<file path="src/rtl/sand_physics_engine.sv">
`default_nettype none
// ============================================================================
// Module   : sand_physics_engine
// Brief    : In-place falling-sand gravity pass over a 1-bpp frame RAM.
// Revision : 1.0 - initial release
// ============================================================================
module sand_physics_engine #(
    parameter int ACTIVE_COLUMNS = 640,
    parameter int ACTIVE_ROWS    = 480,
    parameter int ADDR_WIDTH     = 19
) (
    input  logic                  clk_i,
    input  logic                  reset_i,
    input  logic                  start_i,
    output logic                  busy_o,
    output logic                  done_o,
    output logic [ADDR_WIDTH-1:0] moved_count_o,
    output logic [ADDR_WIDTH-1:0] ram_read_address_o,
    input  logic                  ram_read_data_i,
    output logic                  ram_write_en_o,
    output logic [ADDR_WIDTH-1:0] ram_write_address_o,
    output logic                  ram_write_data_o
);
    localparam int XW = (ACTIVE_COLUMNS > 1) ? $clog2(ACTIVE_COLUMNS) : 1;
    localparam int YW = (ACTIVE_ROWS > 1) ? $clog2(ACTIVE_ROWS) : 1;

    localparam logic [ADDR_WIDTH-1:0] c_cols     = ADDR_WIDTH'(ACTIVE_COLUMNS);
    localparam logic [ADDR_WIDTH-1:0] c_one      = ADDR_WIDTH'(1);
    localparam logic [ADDR_WIDTH-1:0] c_start    = ADDR_WIDTH'((ACTIVE_ROWS - 2) * ACTIVE_COLUMNS);
    localparam logic [ADDR_WIDTH-1:0] c_row_back = ADDR_WIDTH'(2 * ACTIVE_COLUMNS - 1);
    localparam logic [XW-1:0]         c_x_last   = XW'(ACTIVE_COLUMNS - 1);
    localparam logic [XW-1:0]         c_x_one    = XW'(1);
    localparam logic [YW-1:0]         c_y_start  = YW'(ACTIVE_ROWS - 2);
    localparam logic [YW-1:0]         c_y_one    = YW'(1);

    localparam logic [3:0] S_IDLE      = 4'd0;
    localparam logic [3:0] S_READ_C    = 4'd1;
    localparam logic [3:0] S_CHECK_C   = 4'd2;
    localparam logic [3:0] S_CHECK_B   = 4'd3;
    localparam logic [3:0] S_CHECK_D1  = 4'd4;
    localparam logic [3:0] S_CHECK_D2  = 4'd5;
    localparam logic [3:0] S_WRITE_DST = 4'd6;
    localparam logic [3:0] S_WRITE_SRC = 4'd7;
    localparam logic [3:0] S_FINISH    = 4'd8;

    logic [3:0]            r_state;
    logic [XW-1:0]         r_x;
    logic [YW-1:0]         r_y;
    logic [ADDR_WIDTH-1:0] r_addr;
    logic [ADDR_WIDTH-1:0] r_cnt;
    logic [ADDR_WIDTH-1:0] r_moved;
    logic                  r_prefer_left;
    logic                  r_d1_left;
    logic                  r_busy;
    logic                  r_done;
    logic                  r_wr_en;
    logic [ADDR_WIDTH-1:0] r_wr_addr;
    logic                  r_wr_data;

    logic [ADDR_WIDTH-1:0] w_below, w_bl, w_br;
    logic [ADDR_WIDTH-1:0] w_first_addr, w_d1_addr, w_second_addr;
    logic [ADDR_WIDTH-1:0] w_cnt_next, w_rd_addr;
    logic                  w_bl_ok, w_br_ok, w_first_ok, w_first_left, w_second_ok;
    logic                  w_last, w_adv;

    always_comb begin
        w_below       = r_addr + c_cols;
        w_bl          = w_below - c_one;
        w_br          = w_below + c_one;
        w_bl_ok       = (r_x != '0);
        w_br_ok       = (r_x != c_x_last);
        w_first_ok    = w_bl_ok | w_br_ok;
        // Falls back to the other side when the preferred diagonal is off-grid.
        w_first_left  = r_prefer_left ? w_bl_ok : ~w_br_ok;
        w_first_addr  = w_first_left ? w_bl : w_br;
        w_d1_addr     = r_d1_left ? w_bl : w_br;
        w_second_addr = r_d1_left ? w_br : w_bl;
        w_second_ok   = r_d1_left ? w_br_ok : w_bl_ok;
        w_last        = (r_x == c_x_last) && (r_y == '0);
        w_cnt_next    = r_cnt;
        if (r_state == S_WRITE_SRC && r_cnt != '1) begin
            w_cnt_next = r_cnt + c_one;
        end

        w_rd_addr = r_addr;
        w_adv     = 1'b0;
        case (r_state)
            S_CHECK_C: begin
                if (ram_read_data_i) w_rd_addr = w_below;
                else                 w_adv     = 1'b1;
            end
            S_CHECK_B: begin
                if (ram_read_data_i) begin
                    if (w_first_ok) w_rd_addr = w_first_addr;
                    else            w_adv     = 1'b1;
                end
            end
            S_CHECK_D1: begin
                if (ram_read_data_i) begin
                    if (w_second_ok) w_rd_addr = w_second_addr;
                    else             w_adv     = 1'b1;
                end
            end
            S_CHECK_D2:  w_adv = ram_read_data_i;
            S_WRITE_SRC: w_adv = 1'b1;
            default: ;
        endcase
    end

    always_ff @(posedge clk_i) begin
        if (reset_i) begin
            r_state       <= S_IDLE;
            r_x           <= '0;
            r_y           <= '0;
            r_addr        <= '0;
            r_cnt         <= '0;
            r_moved       <= '0;
            r_prefer_left <= 1'b1;
            r_d1_left     <= 1'b0;
            r_busy        <= 1'b0;
            r_done        <= 1'b0;
            r_wr_en       <= 1'b0;
            r_wr_addr     <= '0;
            r_wr_data     <= 1'b0;
        end else begin
            r_wr_en   <= 1'b0;
            r_wr_data <= 1'b0;
            r_done    <= 1'b0;
            case (r_state)
                S_IDLE: begin
                    if (start_i) begin
                        r_cnt   <= '0;
                        r_x     <= '0;
                        r_y     <= c_y_start;
                        r_addr  <= c_start;
                        r_busy  <= 1'b1;
                        r_state <= S_READ_C;
                    end
                end
                S_READ_C:  r_state <= S_CHECK_C;
                S_CHECK_C: if (ram_read_data_i) r_state <= S_CHECK_B;
                S_CHECK_B: begin
                    if (!ram_read_data_i) begin
                        r_wr_en   <= 1'b1;
                        r_wr_addr <= w_below;
                        r_wr_data <= 1'b1;
                        r_state   <= S_WRITE_DST;
                    end else if (w_first_ok) begin
                        r_d1_left <= w_first_left;
                        r_state   <= S_CHECK_D1;
                    end
                end
                S_CHECK_D1: begin
                    if (!ram_read_data_i) begin
                        r_wr_en   <= 1'b1;
                        r_wr_addr <= w_d1_addr;
                        r_wr_data <= 1'b1;
                        r_state   <= S_WRITE_DST;
                    end else if (w_second_ok) begin
                        r_state   <= S_CHECK_D2;
                    end
                end
                S_CHECK_D2: begin
                    if (!ram_read_data_i) begin
                        r_wr_en   <= 1'b1;
                        r_wr_addr <= w_second_addr;
                        r_wr_data <= 1'b1;
                        r_state   <= S_WRITE_DST;
                    end
                end
                S_WRITE_DST: begin
                    r_wr_en   <= 1'b1;
                    r_wr_addr <= r_addr;
                    r_state   <= S_WRITE_SRC;
                end
                S_WRITE_SRC: ;
                S_FINISH: begin
                    r_prefer_left <= ~r_prefer_left;
                    r_state       <= S_IDLE;
                end
                default: r_state <= S_IDLE;
            endcase

            // Step to the next source cell; the row wrap moves up one row.
            if (w_adv) begin
                r_cnt <= w_cnt_next;
                if (w_last) begin
                    r_moved <= w_cnt_next;
                    r_busy  <= 1'b0;
                    r_done  <= 1'b1;
                    r_state <= S_FINISH;
                end else begin
                    if (r_x == c_x_last) begin
                        r_x    <= '0;
                        r_y    <= r_y - c_y_one;
                        r_addr <= r_addr - c_row_back;
                    end else begin
                        r_x    <= r_x + c_x_one;
                        r_addr <= r_addr + c_one;
                    end
                    r_state <= S_READ_C;
                end
            end
        end
    end

    assign busy_o              = r_busy;
    assign done_o              = r_done;
    assign moved_count_o       = r_moved;
    assign ram_read_address_o  = w_rd_addr;
    assign ram_write_en_o      = r_wr_en;
    assign ram_write_address_o = r_wr_addr;
    assign ram_write_data_o    = r_wr_data;
endmodule
`default_nettype wire

</file>
<file path="config.mk">
export PLATFORM = asap7
export DESIGN_NAME = sand_physics_engine
export DESIGN_NICKNAME = d
export VERILOG_FILES = /design/src/rtl/sand_physics_engine.sv
export SDC_FILE = /design/constraint.sdc
export NUM_CORES = 1
export LEC_CHECK = 0
export BUFFER_PORTS_ARGS = -buffer_cell BUFx4_ASAP7_75t_R
export CORE_MARGIN = 2
export CORE_UTILIZATION = 65
export CORNER = BC
export DETAILED_ROUTE_END_ITERATION = 12
export GPL_ROUTABILITY_DRIVEN = 0
export PLACE_DENSITY = 0.9
export SLEW_MARGIN = 20
export SYNTH_ARGS = -nofsm -noshare
export SYNTH_HDL_FRONTEND = slang
export SYNTH_SLANG_ARGS = --single-unit
</file>
<file path="constraint.sdc">
# times in ps, capacitances in fF
create_clock -name clk_i -period 620 [get_ports clk_i]
set_input_delay 31 -clock clk_i [delete_from_list [all_inputs] [get_ports clk_i]]
set_output_delay 31 -clock clk_i [all_outputs]
set_load 0.5 [all_outputs]
</file>
==> results by group <==
Die
  • Die Wd: 18.27 µm
  • Die height: 18.27 µm
  • Die ar.: 333.7 µm²
  • Core area: 199.4 µm²
  • Initial Util: 66.36%
  • Top Ports: 65
  • Row cnt: 52

Timing
  • Setup violations, final: 0
  • Post-route clock skew: 4.922 ps
  • Final hold violation count: 0
  • Worst-margin pin slew: 212.7 ps
  • Total Negative Setup Slacks: 0 ps
  • Final Slew Violations: 0
  • Slew headroom: 33.54%
  • RSZ-0062 raised after global routing: false
  • Final min period: 478.4 ps
  • Fmax: 2.090 GHz
  • Final period utilization: 77.17%

Run
  • Max-cap violations: 0

Logic synthesis
  • Leading area contributor after synthesis: DFFHQNx1
  • Most used DFF post-synth: DFFHQNx1
  • Largest family of logic cells by synthesized area: compound AO/OA/AOI/OAI gates
  • Xor/xnor share of the synthesized area: 8.011%
  • Post-synthesis adder-cell area fraction: 0.1543%
  • Post-Syn Nets: 1141
  • Post-synth ARST share: 0%
  • Seq/Total Area, Yosys: 23.14%
  • Synth top area share: 23.14%
  • Synth Area per Inst: 0.1165 µm²
  • Commonest cells post-synth: AO21x1, DFFHQNx1, INVx1, NAND2x1, BUFx2
  • Yosys reg bits: 105
  • Simple-gate area share of the yosys netlist: 27.96%
  • Dominant cells by area after synthesis: DFFHQNx1, AO21x1, XNOR2x2
  • Compound-Gate Fraction of Synth Area: 32.19%
  • Cells after Synth: 1136
  • Syn Std Cell Area: 132.3 µm²
  • Synth unique cells: 43
  • Most frequent cell after synthesis: AO21x1
  • YS warnings: 1

Power
  • IR drop worst, VDD: 2139 µV
  • Leak: 94.21 nW
  • Power Density: 5506 nW/µm²

CTS
  • Worst skew pair latency: 54 ps
  • H-Tree Depth: 3
  • TritonCTS clock tree: built
  • Clk sink count: 105
  • Root Driver: BUFx4
  • Reg clk slew, reported paths: 25 ps
  • Clock Path Buffers: 2
  • Num CTS Buffers: 9

GRT
  • Grt total ovfl: 0
  • Vias in the first global route: 9283
  • Global Route Usage Sum: 10.61%
  • First-pass GRT wire length: 4796 µm
  • Pin count of the biggest net entering global routing: 54

Cells and area
  • Nets: 1133
  • Share of cells above drive strength 1: 33.54%
  • Fin util: 69.26%
  • FILL cells: 1022
  • Antenna cells: 0
  • Area delta synth->final: 4.374%

Detailed routing
  • Initial drt markers: 326
  • Routed Antenna Nets: 0
  • M2 wire length: 1023 µm
  • Routed WL: 3046 µm
  • M3 wire len: 1471 µm
  • # DRC: 0
  • DR WL M4: 450 µm
  • Via count: 10706
  • WL/cell: 2.462 µm
  • Via density: 8.655
  • Pre-antenna DRT Iters: 4

Setup path
  • Crit path buf inv count: 1
  • Crit end category: output pin
  • Critical path launch point type: register
  • Worst path cell trace: OR4x1 -> OR4x1 -> AO21x1 -> AND2x2 -> OA21x2 -> XNOR2x2 -> AO222x2 -> BUFx4
  • WS Path Type: reg2out
  • Crit path top cell by count: OR4x1
  • CP Max Fanout: 28
  • Worst path max stage delay: 93 ps
  • Crit path DAT: 447 ps
  • Worst EP required: 589 ps
  • Top delay family on crit path: simple AND/OR/NAND/NOR gates
  • CP max-delay cell: OR4x1

Place
  • IO buf count: 64
  • HPWL after DPL: 2130 µm

Worst hold path
  • Hold/Removal Path Class: in2reg

Outcome
  • Status: finished, final reports clean
worst min-delay path, cell delays in order:
cell and delay [ps]:
BUFx2 10, BUFx4 24, AOI21x1 8
worst paths after layout:
kind         startpoint  slack (ps)  depth (start not counted)                       to
min             reset_i           9                          3  ram_write_address_o[12]
max              r_x[0]         142                          8    ram_read_address_o[2]
max reg2reg      r_x[0]         163                         10               r_addr[13]
min reg2reg      r_y[3]          41                          1                   r_y[3]
per-stage QoR:
stage               std cells  cell area, µm²  power [mW]  hold WS [ps]  worst slack, ps
detailed placement       1219           135.4      0.6013         40.49            173.3
global route             1237           138.1      0.7784         9.149            133.5
floorplan                1136           132.3      0.5640         39.07            297.7
CTS                      1236           138.0      0.7553         8.633            119.5
finish                   1237           138.1      0.7603         9.231            141.6
global placement         1219           135.4      0.5986         40.18            177.5
cells by family (layout without fill, tap and decap cells):
group	count (synthesis)	after routing
and+or+nand+nor	404	404
AOI/OAI and AO/OA	368	368
buffers and inverters	192	189
DFF	105	105
xor gates and xnor gates	66	66
adders and majority gates	1	1
metal layers:
layer	track usage (%)	part of all wire, %	vias to the layer above
M1	-	-	3997
M2	24.82	34	5686
M3	21.25	48	924
M4	2.474	15	97
M5	2.734	3.3	2
M6	0	0	0
M7	0	0	-
cell type report:
| class | instances | area [µm²] | area share [%] |
|---|---|---|---|
| multi-input combinational | 839 | 90.38 | 65.45 |
| sequential | 105 | 30.62 | 22.17 |
| timing repair buffer | 70 | 7.100 | 5.141 |
| inverter | 103 | 4.505 | 3.262 |
| tap | 104 | 3.033 | 2.196 |
| clock inverter | 6 | 1.312 | 0.9502 |
| clock buffer | 10 | 1.152 | 0.8340 |
timing repair:
item                      CTS  global route
setup buffers               0             0
hold buffers                1             0
gates resized for setup     0             0
hold endpoints to repair    2             0
power breakdown:
group | switching, mW | total, mW | internal [mW]
clock network | 0.107 | 0.164 | 0.0573
registers | 0.0324 | 0.308 | 0.275
logic | 0.149 | 0.288 | 0.139
total | 0.288 | 0.760 | 0.472
state kept, by name, summed over array words and instances (netlist names):
signal / count
ram_write_address_o: 19
r_d1_left: 1
busy_o: 1
r_state: 4
ram_write_data_o: 1
moved_count_o: 19
r_addr: 19
r_prefer_left: 1
r_x: 10
ram_write_en_o: 1
r_cnt: 19
r_y: 9
done_o: 1
cells in the final DEF, fill, tap and decap left out, types with 2 or more instances in the layout:
cell         n
OR4x1       25
OR5x1        9
AO32x1       4
AOI221x1     3
AO221x1     22
AOI21x1     45
OA31x2       2
AND3x1      46
OAI21x1     21
OR2x2       32
OA33x2       2
AND2x2      53
DFFHQNx1   105
BUFx3        4
AND4x1      23
OA21x2      59
INVx5        2
NAND3x1      5
NOR3x1       2
CKINVDCx8    2
OR3x1       70
INVx1      103
OA211x2     61
AOI211x1    16
BUFx4       73
OA22x2       2
XOR2x2       7
OAI22x1      6
NOR2x1      53
AO21x1     110
NAND2x1     82
XNOR2x2     58
AO222x2      5
AO211x2      7
(Power assumes the default switching activity.)
